## src/rtl/ir_pkg.sv

```systemverilog
// Shared constants for the EBOX IR/DRAM fetch sequencer.
package ir_pkg;

    localparam int unsigned FETCH_CNT_W     = 16;
    localparam int unsigned WAIT_CNT_W      = 8;
    localparam int unsigned TIMEOUT_DEFAULT = 255;
    localparam int unsigned STATE_W         = 3;

    localparam logic [2:0] ST_IDLE      = 3'd0;
    localparam logic [2:0] ST_WAIT_MEM  = 3'd1;
    localparam logic [2:0] ST_LOAD_IR   = 3'd2;
    localparam logic [2:0] ST_LOAD_DRAM = 3'd3;
    localparam logic [2:0] ST_DISPATCH  = 3'd4;
    localparam logic [2:0] ST_ERROR     = 3'd5;

endpackage

```

## src/rtl/fetch_timer.sv

```systemverilog
// Saturating memory-wait counter; expired flags the last wait cycle before timeout.
module fetch_timer
    import ir_pkg::*;
#(
    parameter int unsigned TIMEOUT = TIMEOUT_DEFAULT
) (
    input  logic clk,
    input  logic rst_n,
    input  logic clr,
    input  logic en,
    output logic expired
);

    localparam logic [WAIT_CNT_W-1:0] CNT_MAX   = '1;
    localparam logic [WAIT_CNT_W-1:0] LAST_WAIT = WAIT_CNT_W'(TIMEOUT - 1);

    logic [WAIT_CNT_W-1:0] count;
    logic [WAIT_CNT_W-1:0] count_nxt;

    always_comb begin
        count_nxt = count;
        if (clr) begin
            count_nxt = '0;
        end else if (en && (count != CNT_MAX)) begin
            count_nxt = count + WAIT_CNT_W'(1);
        end
    end

    // expired is high while one more empty cycle would bring the count to TIMEOUT
    always_ff @(posedge clk or negedge rst_n) begin
        if (!rst_n) begin
            count   <= '0;
            expired <= 1'b0;
        end else begin
            count   <= count_nxt;
            expired <= (count_nxt >= LAST_WAIT);
        end
    end

endmodule

```

## src/rtl/ir_fetch_seq.sv

```systemverilog
// EBOX instruction-fetch sequencer: IR/DRAM latch strobes, dispatch handshake,
// halted-EBOX diagnostic loads and memory-wait timeout.
module ir_fetch_seq
    import ir_pkg::*;
#(
    parameter int unsigned TIMEOUT = TIMEOUT_DEFAULT
) (
    input  logic                   eboxClk,
    input  logic                   eboxResetN,
    input  logic                   fetchReq,
    input  logic                   cacheHit,
    input  logic                   mbXfer,
    input  logic                   abort,
    input  logic                   dispatchAck,
    input  logic                   eboxHalted,
    input  logic                   diagLoadIR,
    input  logic                   diagLoadDRAM,
    input  logic                   clearErr,
    output logic                   loadIR,
    output logic                   irSrcMB,
    output logic                   loadDRAM,
    output logic                   dispatchValid,
    output logic                   fetchBusy,
    output logic                   fetchTimeout,
    output logic                   diagReject,
    output logic [FETCH_CNT_W-1:0] fetchCount
);

    logic [STATE_W-1:0]     state;
    logic [STATE_W-1:0]     state_nxt;
    logic                   diag_pend;
    logic                   diag_pend_nxt;
    logic                   load_ir_nxt;
    logic                   src_mb_nxt;
    logic                   load_dram_nxt;
    logic                   timeout_nxt;
    logic                   reject_nxt;
    logic [FETCH_CNT_W-1:0] count_nxt;
    logic                   diag_req;
    logic                   diag_ok;
    logic                   tmr_clr;
    logic                   tmr_en;
    logic                   tmr_expired;

    fetch_timer #(
        .TIMEOUT (TIMEOUT)
    ) u_timer (
        .clk     (eboxClk),
        .rst_n   (eboxResetN),
        .clr     (tmr_clr),
        .en      (tmr_en),
        .expired (tmr_expired)
    );

    // State register and registered outputs
    always_ff @(posedge eboxClk or negedge eboxResetN) begin
        if (!eboxResetN) begin
            state         <= ST_IDLE;
            diag_pend     <= 1'b0;
            loadIR        <= 1'b0;
            irSrcMB       <= 1'b0;
            loadDRAM      <= 1'b0;
            dispatchValid <= 1'b0;
            fetchBusy     <= 1'b0;
            fetchTimeout  <= 1'b0;
            diagReject    <= 1'b0;
            fetchCount    <= '0;
        end else begin
            state         <= state_nxt;
            diag_pend     <= diag_pend_nxt;
            loadIR        <= load_ir_nxt;
            irSrcMB       <= src_mb_nxt;
            loadDRAM      <= load_dram_nxt;
            dispatchValid <= (state_nxt == ST_DISPATCH);
            fetchBusy     <= (state_nxt != ST_IDLE);
            fetchTimeout  <= timeout_nxt;
            diagReject    <= reject_nxt;
            fetchCount    <= count_nxt;
        end
    end

    // Next state and next output values
    always_comb begin
        state_nxt     = state;
        diag_pend_nxt = 1'b0;
        load_ir_nxt   = 1'b0;
        src_mb_nxt    = 1'b0;
        load_dram_nxt = 1'b0;
        timeout_nxt   = fetchTimeout;
        reject_nxt    = 1'b0;
        count_nxt     = fetchCount;
        tmr_clr       = 1'b0;
        tmr_en        = 1'b0;

        diag_req = diagLoadIR | diagLoadDRAM;
        // A diagnostic IR+DRAM pair owns the cycle of its deferred DRAM strobe
        diag_ok  = (state == ST_IDLE) && eboxHalted && !fetchReq && !diag_pend;

        if (diag_pend) begin
            load_dram_nxt = 1'b1;
        end

        case (state)
            ST_IDLE: begin
                if (fetchReq) begin
                    state_nxt = ST_WAIT_MEM;
                    tmr_clr   = 1'b1;
                end else if (diag_ok) begin
                    if (diagLoadIR) begin
                        load_ir_nxt   = 1'b1;
                        src_mb_nxt    = 1'b1;
                        diag_pend_nxt = diagLoadDRAM;
                    end else if (diagLoadDRAM) begin
                        load_dram_nxt = 1'b1;
                    end
                end
            end
            ST_WAIT_MEM: begin
                if (abort) begin
                    state_nxt = ST_IDLE;
                end else if (cacheHit || mbXfer) begin
                    state_nxt   = ST_LOAD_IR;
                    load_ir_nxt = 1'b1;
                    src_mb_nxt  = mbXfer;
                end else begin
                    tmr_en = 1'b1;
                    if (tmr_expired) begin
                        state_nxt   = ST_ERROR;
                        timeout_nxt = 1'b1;
                    end
                end
            end
            ST_LOAD_IR: begin
                if (abort) begin
                    state_nxt = ST_IDLE;
                end else begin
                    state_nxt     = ST_LOAD_DRAM;
                    load_dram_nxt = 1'b1;
                end
            end
            ST_LOAD_DRAM: begin
                state_nxt = abort ? ST_IDLE : ST_DISPATCH;
            end
            ST_DISPATCH: begin
                if (abort) begin
                    state_nxt = ST_IDLE;
                end else if (dispatchAck) begin
                    state_nxt = ST_IDLE;
                    count_nxt = fetchCount + FETCH_CNT_W'(1);
                end
            end
            ST_ERROR: begin
                if (clearErr) begin
                    state_nxt   = ST_IDLE;
                    timeout_nxt = 1'b0;
                end
            end
            default: begin
                state_nxt = ST_IDLE;
            end
        endcase

        if (diag_req && !diag_ok) begin
            reject_nxt = 1'b1;
        end
    end

endmodule

```

## config.mk

```make
export PLATFORM = ihp-sg13g2
export DESIGN_NAME = ir_fetch_seq
export DESIGN_NICKNAME = d
export VERILOG_FILES = /design/src/rtl/ir_pkg.sv /design/src/rtl/fetch_timer.sv /design/src/rtl/ir_fetch_seq.sv
export SDC_FILE = /design/constraint.sdc
export NUM_CORES = 1
export LEC_CHECK = 0
export BUFFER_PORTS_ARGS = -buffer_cell sg13g2_buf_2
export CORE_MARGIN = 35
export CORE_UTILIZATION = 50
export DETAILED_ROUTE_END_ITERATION = 8
export GPL_TIMING_DRIVEN = 0
export PLACE_DENSITY = 0.7
export SLEW_MARGIN = 10
export SYNTH_ARGS = -nofsm -noshare
export SYNTH_HDL_FRONTEND = slang
export SYNTH_SLANG_ARGS = --single-unit
```

## constraint.sdc

```tcl
create_clock -name eboxClk -period 2.1 [get_ports eboxClk]
set_input_delay 0.21 -clock eboxClk [delete_from_list [all_inputs] [get_ports eboxClk]]
set_output_delay 0.21 -clock eboxClk [all_outputs]
set_load 0.02 [all_outputs]
```

==> results of run 1 <==
==> kinds of logic (layout without fill, tap and decap cells) <==
| group | count (synthesis) | in the layout | share of synthesized area [%] |
|---|---|---|---|
| AND/OR/NAND/NOR | 89 | 89 | 28.5 |
| flip-flops | 36 | 36 | 54.4 |
| AO/OA/AOI/OAI | 21 | 21 | 6.32 |
| XOR/XNOR | 16 | 16 | 7.16 |
| buffers and inverters | 15 | 70 | 3.64 |
==> metrics by stage <==
step	util [%]	setup WS [ps]	hold WS (ps)	area, µm²	cells
floorplan	-	1080	266	3240	177
global placement	58.4	988	271	3540	210
detailed placement	59.5	766	276	3610	219
CTS	62.0	794	120	3760	232
global route	62.0	709	115	3760	232
finish	62.0	789	130	3760	232
==> power breakdown <==
group | internal (mW) | switching (mW) | total, mW
Sequential | 1.02 | 0.0393 | 1.06
Clock | 0.163 | 0.159 | 0.322
Combinational | 0.0890 | 0.118 | 0.207
==> critical path, delay by kind of cell (launching register included) <==
kind | cells | cell delay [ps]
xor+xnor | 1 | 140
flops | 1 | 250
simple gates | 3 | 420
buf+inv | 3 | 390
==> area by class of cell <==
class,instances,area [µm²]
buffer,6,68.9
fill,300,2300
multi-input combinational,126,1360
sequential,36,1760
timing repair buffer,42,365
clock inverter,4,21.8
clock buffer,9,131
inverter,9,49.0
==> synth_stat cells <==
| cell type | instances |
|---|---|
| a21o_1 | 2 |
| a21oi_1 | 7 |
| a221oi_1 | 1 |
| a22oi_1 | 1 |
| and2_1 | 9 |
| and3_1 | 4 |
| and4_1 | 4 |
| buf_1 | 3 |
| buf_2 | 1 |
| buf_4 | 1 |
| buf_8 | 1 |
| dfrbpq_1 | 36 |
| inv_1 | 9 |
| nand2_1 | 12 |
| nand2b_1 | 1 |
| nand3_1 | 8 |
| nand3b_1 | 4 |
| nand4_1 | 7 |
| nor2_1 | 11 |
| nor2_2 | 2 |
| nor2b_1 | 6 |
| nor2b_2 | 2 |
| nor3_1 | 3 |
| nor4_1 | 6 |
| nor4_2 | 5 |
| o21ai_1 | 10 |
| or2_1 | 3 |
| or3_1 | 1 |
| or4_1 | 1 |
| xnor2_1 | 4 |
| xor2_1 | 12 |
==> worst paths after layout <==
path                       cells past startpoint  slack, ps              to
setup reg to reg                               7        790   fetchCount[5]
max in group asynchronous                      3       1420        state[0]
setup / recovery                               7        790   fetchCount[5]
min in group asynchronous                      2        390          loadIR
hold reg to reg                                1        290  fetchCount[15]
hold / removal                                 2        130    fetchTimeout
==> per-layer routing <==
metal   vias up  track usage [%]  wire length, µm
Metal5        -                0                0
Metal3       30             5.93             2560
Metal1      754                -                -
Metal4        0                0              148
Metal2      619             9.74             3400
==> results.ini, run 1 <==
[floorplanning]
dieWidth_um = 151
io_pins = 34
die-area_mm2 = 0.0227
num_rows = 20
tapCellCount = 0
floorplan.initialDensity_pct = 53.5
core_mm2 = 0.00606
fp.dieH_um = 151

[outcome]
status = completed

[yosys]
synth_nets = 188
synth_warnings = 1
syn-cell-area_mm2 = 0.00324
syn-mean-instance-area_um2 = 18.3
synth_cell_types = 31
synth_area_leaders = dfrbpq_1 54%, xor2_1 5.4%, nor4_2 3.4%, o21ai_1 2.8%, nand2_1 2.7%
synthCells = 177
ys_seq_area_share_pct = 54.4
ys_ff_latch = 36
synth_top_area_share_pct = 54.4
yosys.area.top_type = dfrbpq_1

[grt]
gr-usage-all-layers_pct = 3.82
grt_first_pass_wirelength_um = 9480
grt_max_degree = 9
grt_antenna_before_repair = 0
grt_pass1_vias = 1494
grt_overflow = 0

[detailed_routing]
vias_per_cell = 6.05
drc = 0
drt_wl_total_um = 6110
antenna_left = 0
dr.pass1.iters = 4
first_iter_violations = 80
vias = 1403
wl_per_cell_um = 26.3

[critical_path]
crit_path_start = state[1]
critPathMaxStageDelay_ps = 250
endpoint_kind = register
path_cells = nor2_2 -> nand4_1 -> buf_4 -> buf_8 -> buf_1 -> nor4_1 -> xor2_1
required_ps = 2190
arrival_ps = 1400
cp_slowest_cell = dfrbpq_1
path_max_fanout = 8
start_kind = register
crit_type = register to register
rr_startpoint = state[1]

[min_path]
hp-class = primary input to register
hp-start = clearErr

[cells_and_area]
layout_common_cells = 36 x dfrbpq_1, 34 x buf_2, 13 x inv_1
syn_to_final_growth_pct = 15.9
drive_gt1_share_pct = 23.3
regMostFlops = fetchCount
final_nets = 241
largest_register_ffs = 16
antenna_cells = 0
final_common_cell = dfrbpq_1
reg.largest.list = fetchCount (16), u_timer.count (8), state (3)

[clocking]
clock-sinks = 36
clockBufferDepth = 2
postCtsResizedCells = 0
path_clk_slew_ps = 40
postCtsSetupBuffers = 0
clkLatencyLatePin_ps = 220
cts_tree = built
cts_max_level = 3
numCtsBuffers = 9
clockRootBuffer = buf_4
postCtsHoldBufs = 0

[sta]
drv_slew = 0
rsz0062_at_grt = no
skew_ps = 5.98
drv_fanout = 0
min_period_ps = 1310
setup_viol = 0
setup_tns_ps = 0
hold_viol = 0
worst_slew_pin_slew_ps = 273
relSlewSlack_pct = 89.1
fin_crit_sh_pct = 62.4
timing.fmax_ghz = 0.763

[power]
p_total_mw = 1.59
ir_worst_vdd_mv = 5.66
power_density_mw_per_mm2 = 422
leakage_nw = 165

[place]
gp_congestion = 0.517
dp_hpwl_um = 4840
numPortBuffers = 33

[run]
maxCapViolCount = 0

No activity file was read; power rests on OpenSTA's default activity.
==> run 2: changes to the inputs <==
--- a/config.mk
+++ b/config.mk
@@ -5,12 +5,13 @@
 export SDC_FILE = /design/constraint.sdc
 export NUM_CORES = 1
 export LEC_CHECK = 0
+export ABC_AREA = 1
 export BUFFER_PORTS_ARGS = -buffer_cell sg13g2_buf_2
 export CORE_MARGIN = 35
-export CORE_UTILIZATION = 50
+export CORE_UTILIZATION = 49
 export DETAILED_ROUTE_END_ITERATION = 8
 export GPL_TIMING_DRIVEN = 0
-export PLACE_DENSITY = 0.7
+export PLACE_DENSITY = 0.73
 export SLEW_MARGIN = 10
 export SYNTH_ARGS = -nofsm -noshare
 export SYNTH_HDL_FRONTEND = slang
==> constraint.sdc (replaced) <==
create_clock -name eboxClk -period 1.2 [get_ports eboxClk]
set_input_delay 0.12 -clock eboxClk [delete_from_list [all_inputs] [get_ports eboxClk]]
set_output_delay 0.12 -clock eboxClk [all_outputs]
set_load 0.02 [all_outputs]
==> results.ini, run 2 <==
[outcome]
status = finished, violations left
violations = negative setup slack

[detailed_routing]
vias = 1410
wl_metal4_um = 133
wl_per_cell_um = 24.3
first_iter_violations = 97
drt_wl_total_um = 6260
drc = 0
wl_metal3_um = 2300
dr.pass1.iters = 4
vias_per_cell = 5.47
drt-metal2-wl_um = 3830
antenna_left = 0

[min_path]
hp-start = clearErr
hp-class = primary input to register
hold_depth = 2
holdPathEnd = fetchTimeout

[sta]
drv_slew = 0
fin_crit_sh_pct = 113
hold_viol = 0
timing.fmax_ghz = 0.735
relSlewSlack_pct = 90.2
rsz0062_at_grt = yes
setup_tns_ps = -835
drv_fanout = 0
setup_viol = 10
worst_slew_pin_slew_ps = 247
fin_ws_ps = -160
skew_ps = 3.12
min_period_ps = 1360

[yosys]
synth_cell_types = 23
syn-cell-area_mm2 = 0.00298
synth_top_area_share_pct = 59.2
ys_seq_area_share_pct = 59.2
yosys.area.top_type = dfrbpq_1
ys.flop_type = dfrbpq_1
synthTopCellsByCount = 36 x dfrbpq_1, 31 x inv_1, 20 x nand2_1
ys_ff_latch = 36
synthCells = 175
yosys.cell_count.top_type = dfrbpq_1
synth_warnings = 1
synth_nets = 186
syn-mean-instance-area_um2 = 17.0
synth_area_leaders = dfrbpq_1 59%, xnor2_1 5.9%, inv_1 5.7%, nand2_1 4.9%, nor2_1 3.4%

[run]
maxCapViolCount = 0

[cells_and_area]
syn_to_final_growth_pct = 28.8
reg.largest.list = fetchCount (16), u_timer.count (8), state (3)
final_common_cell = buf_2
multi_input_area_mm2 = 0.00110
regMostFlops = fetchCount
largest_register_ffs = 16
seq_area_mm2 = 0.00177
final_area_mm2 = 0.00383
drive_gt1_share_pct = 32.6
final_nets = 267
antenna_cells = 0
layout_common_cells = 40 x buf_2, 30 x inv_1, 30 x dfrbpq_1, 30 x buf_1, 16 x nand2_1
fill_cells = 273

[floorplanning]
core_mm2 = 0.00558
fp.dieH_um = 148
tapCellCount = 0
floorplan.initialDensity_pct = 53.3
num_rows = 19
die-area_mm2 = 0.0219
io_pins = 34
dieWidth_um = 148

[grt]
grt_antenna_before_repair = 0
grt_first_pass_wirelength_um = 9480
grt_max_degree = 9
gr-usage-all-layers_pct = 3.98
grt_pass1_vias = 1410
grt_overflow = 0

[critical_path]
r2r_cells = 12
path_buf_inv = 2
arrival_ps = 1460
cp_slowest_cell = dfrbpq_2
critPathMaxStageDelay_ps = 200
endpoint_kind = register
worstReg2RegEnd = u_timer.expired
path_max_fanout = 3
path_depth = 12
crit_type = register to register
cp_top_family = simple AND/OR/NAND/NOR gates
path_cells = inv_4 -> nor2_2 -> nand3_1 -> nor2b_2 -> nand2_2 -> nor3_2 -> nand2_2 -> buf_1 -> xnor2_1 -> nand3_1 -> nor2_1 -> nor2b_1
start_kind = register
r2r_slack_ps = -160
required_ps = 1300
rr_startpoint = state[0]

[clocking]
clockBufferDepth = 2
cts_tree = built
numCtsBuffers = 9
clkLatencyLatePin_ps = 220
cts_max_level = 3
path_clk_slew_ps = 40
clock-sinks = 36
clockRootBuffer = buf_4

[place]
placed_area_mm2 = 0.00332
pre_cts_slack_ps = -264
gp_congestion = 0.491
numPortBuffers = 33
dp_hpwl_um = 4440

[power]
leakage_nw = 131
ir_worst_vdd_mv = 12.4
power_density_mw_per_mm2 = 836

-- run 2: changes by cell type after synthesis, sizes merged, moves of 5 or more --
| cell | previous run | this run |
|---|---|---|
| xor2 | 12 | 2 |
| and2 | 9 | 1 |
| nor3 | 3 | 11 |
| inv | 9 | 32 |
| nor4 | 11 | 1 |
| buf | 6 | 1 |
| nand2 | 12 | 24 |
| xnor2 | 4 | 12 |
-- run 2: layout make-up --
cell class              instances  share of cell area (%)
clock inverters                 4                   0.568
inverters                      32                    5.30
flip-flops and latches         36                    46.3
repair buffers                 70                    15.5
plain buffers                   1                   0.237
clock buffers                   9                    3.41
multi-input cells             106                    28.7
-- run 2: report_power, final --
group | internal [mW] | switching, mW | total [mW]
combinational | 0.293 | 0.416 | 0.709
clock | 0.284 | 0.279 | 0.563
sequential | 1.87 | 0.0619 | 1.93
-- run 2: stage by stage --
stage / hold WS, ps / power [mW] / util [%] / instances
CTS: 46.3 / 3.15 / 67.9 / 263
floorplan: 199 / 2.23 / - / 175
global route: 32.3 / 3.35 / 68.6 / 258
global placement: 272 / 2.42 / 58.9 / 208
finish: 61.4 / 3.21 / 68.6 / 258
detailed placement: 274 / 2.45 / 59.5 / 213
-- run 2: repair_timing --
action,4_1_cts,5_1_grt
gates resized for setup,14,20
hold endpoints to repair,0,0
endpoints found under the setup margin,13,25
pin swaps,13,16
hold buffers,0,0
setup buffers,38,8
-- run 2: logic make-up after synthesis --
kind of cell / synth area share, %
xor gates and xnor gates: 6.83
buffers and inverters: 6.28
and+or+nand+nor: 23.9
DFF: 59.2
AOI/OAI and AO/OA: 3.72
-- run 2: routing by layer --
| layer | vias up | GRT usage [%] | share of wire [%] |
|---|---|---|---|
| Metal5 | - | 0 | 0 |
| Metal4 | 0 | 0 | 2.1 |
| Metal3 | 33 | 5.33 | 37 |
| Metal2 | 630 | 11.2 | 61 |
| Metal1 | 747 | - | - |
-- run 2: worst max-delay path by stage --
stage                        start              end  slack [ps]
after floorplan           state[0]  u_timer.expired         -50
after global placement    state[0]  u_timer.expired        -190
after detailed placement  state[0]  u_timer.expired        -260
after CTS                 state[0]  u_timer.expired        -170
after global routing      state[0]  u_timer.expired        -310
final                     state[0]  u_timer.expired        -160
==> run 3: changes to the inputs <==
--- a/config.mk
+++ b/config.mk
@@ -12,6 +12,7 @@
 export DETAILED_ROUTE_END_ITERATION = 8
 export GPL_TIMING_DRIVEN = 0
 export PLACE_DENSITY = 0.73
+export RECOVER_POWER = 50
 export SLEW_MARGIN = 10
 export SYNTH_ARGS = -nofsm -noshare
 export SYNTH_HDL_FRONTEND = slang
==> results.ini, run 3 (synthesized netlist as in run 2, its figures left out) <==
[clocking]
path_clk_slew_ps = 40
clkLatencyLatePin_ps = 220
cts_max_level = 3
clockBufferDepth = 2
cts_tree = built
clockRootBuffer = buf_4
clock-sinks = 36
numCtsBuffers = 9

[floorplanning]
dieWidth_um = 148
fp.dieH_um = 148
die-area_mm2 = 0.0219
io_pins = 34
tapCellCount = 0
floorplan.initialDensity_pct = 53.3
core_mm2 = 0.00558
num_rows = 19

[grt]
grt_max_degree = 9
grt_antenna_before_repair = 0
gr-usage-all-layers_pct = 3.98
grt_pass1_vias = 1410
grt_first_pass_wirelength_um = 9480
grt_overflow = 0

[sta]
min_period_ps = 1350
rsz0062_at_grt = yes
hold_viol = 0
fin_ws_ps = -152
setup_tns_ps = -794
fin_crit_sh_pct = 113
drv_slew = 0
skew_ps = 3.09
worst_slew_pin_slew_ps = 246
drv_fanout = 0
relSlewSlack_pct = 90.2
timing.fmax_ghz = 0.740
holdWs_ps = 61.7
setup_viol = 10

[power]
p_switching_mw = 0.756
p_seq_share_pct = 60.5
p_comb_share_pct = 22.0
swShare_pct = 23.6
power_density_mw_per_mm2 = 836
leakage_nw = 131
clkPwrFrac_pct = 17.6
ir_worst_vdd_mv = 12.4
p_int_mw = 2.44
p_total_mw = 3.20

[detailed_routing]
drc = 0
vias_per_cell = 5.48
drt_wl_total_um = 6260
dr.pass1.iters = 4
wl_per_cell_um = 24.3
antenna_left = 0
first_iter_violations = 98
vias = 1414

[outcome]
status = finished, violations left
violations = negative setup slack

[cells_and_area]
antenna_cells = 0
layout_common_cells = 36 x buf_2, 34 x buf_1, 30 x inv_1, 30 x dfrbpq_1, 16 x nand2_1
final_util_pct = 68.5
final_common_cell = buf_2
regMostFlops = fetchCount
reg.largest.list = fetchCount (16), u_timer.count (8), state (3)
fill_cells = 272
final_nets = 267
syn_to_final_growth_pct = 28.5
drive_gt1_share_pct = 31.0
largest_register_ffs = 16

[critical_path]
required_ps = 1300
crit_type = register to register
arrival_ps = 1450
endpoint_kind = register
path_max_fanout = 3
start_kind = register

[place]
numPortBuffers = 33
dp_hpwl_um = 4440
gp_congestion = 0.491

[run]
maxCapViolCount = 0

[min_path]
hp-class = primary input to register

-- run 3: cell types whose count changed in the layout (fill, tap and decap cells not counted) --
cell	delta
buf_1	+4
buf_2	-4
-- run 3: power by group through the flow --
stage               combinational, mW  clock, mW  sequential, mW
floorplan                       0.220          0            2.01
global placement                0.479          0            1.94
detailed placement              0.502          0            1.94
CTS                             0.643      0.578            1.93
global route                    0.774      0.627            1.94
finish                          0.703      0.562            1.93
-- run 3: final cells by class --
class,count,area [µm²],area share [%]
Buffer,1,9.07,0.237
Inverter,32,203,5.31
Timing Repair Buffer,70,588,15.4
Clock buffer,9,131,3.41
Clock inverter,4,21.8,0.569
Sequential cell,36,1770,46.4
Multi-Input combinational cell,106,1100,28.7
-- run 3: path summary, 6_finish.rpt --
path | startpoint | endpoint | slack [ps] | cells past startpoint
max | state[0] | u_timer.expired | -150 | 12
min | clearErr | fetchTimeout | 60 | 2
max reg2reg | state[0] | u_timer.expired | -150 | 12
min reg2reg | fetchCount[15] | fetchCount[15] | 280 | 1
max in group asynchronous | eboxResetN | fetchCount[15] | 590 | 3
min in group asynchronous | eboxResetN | fetchCount[9] | 320 | 2
-- run 3: critical path: stages (launching register included) --
cell,delay [ps]
dfrbpq_2,200
inv_4,30
nor2_2,50
nand3_1,130
nor2b_2,90
nand2_2,70
nor3_2,110
nand2_2,90
buf_1,90
xnor2_1,110
nand3_1,100
nor2_1,70
nor2b_1,90
-- run 3: through the flow --
step	cell area, µm²	instances	worst slack (ps)
final	3830	258	-152
after global routing	3830	258	-305
after CTS	3790	263	-173
after detailed placement	3320	213	-264
after global placement	3290	208	-189
after floorplan	2990	175	-48.4
-- run 3: repair_timing --
| item | in CTS | in global routing |
|---|---|---|
| endpoints found under the setup margin | 13 | 25 |
| setup buffers | 38 | 8 |
| hold endpoints to repair | 0 | 0 |
| pin swaps | 13 | 16 |
| resized for setup | 14 | 20 |
| hold buffers | 0 | 0 |
-- run 3: metal layers --
layer | vias up | routed length [µm] | GRT usage, %
Metal5 | - | 0 | 0
Metal4 | 0 | 167 | 0
Metal3 | 31 | 2300 | 5.33
Metal2 | 636 | 3790 | 11.2
Metal1 | 747 | - | -
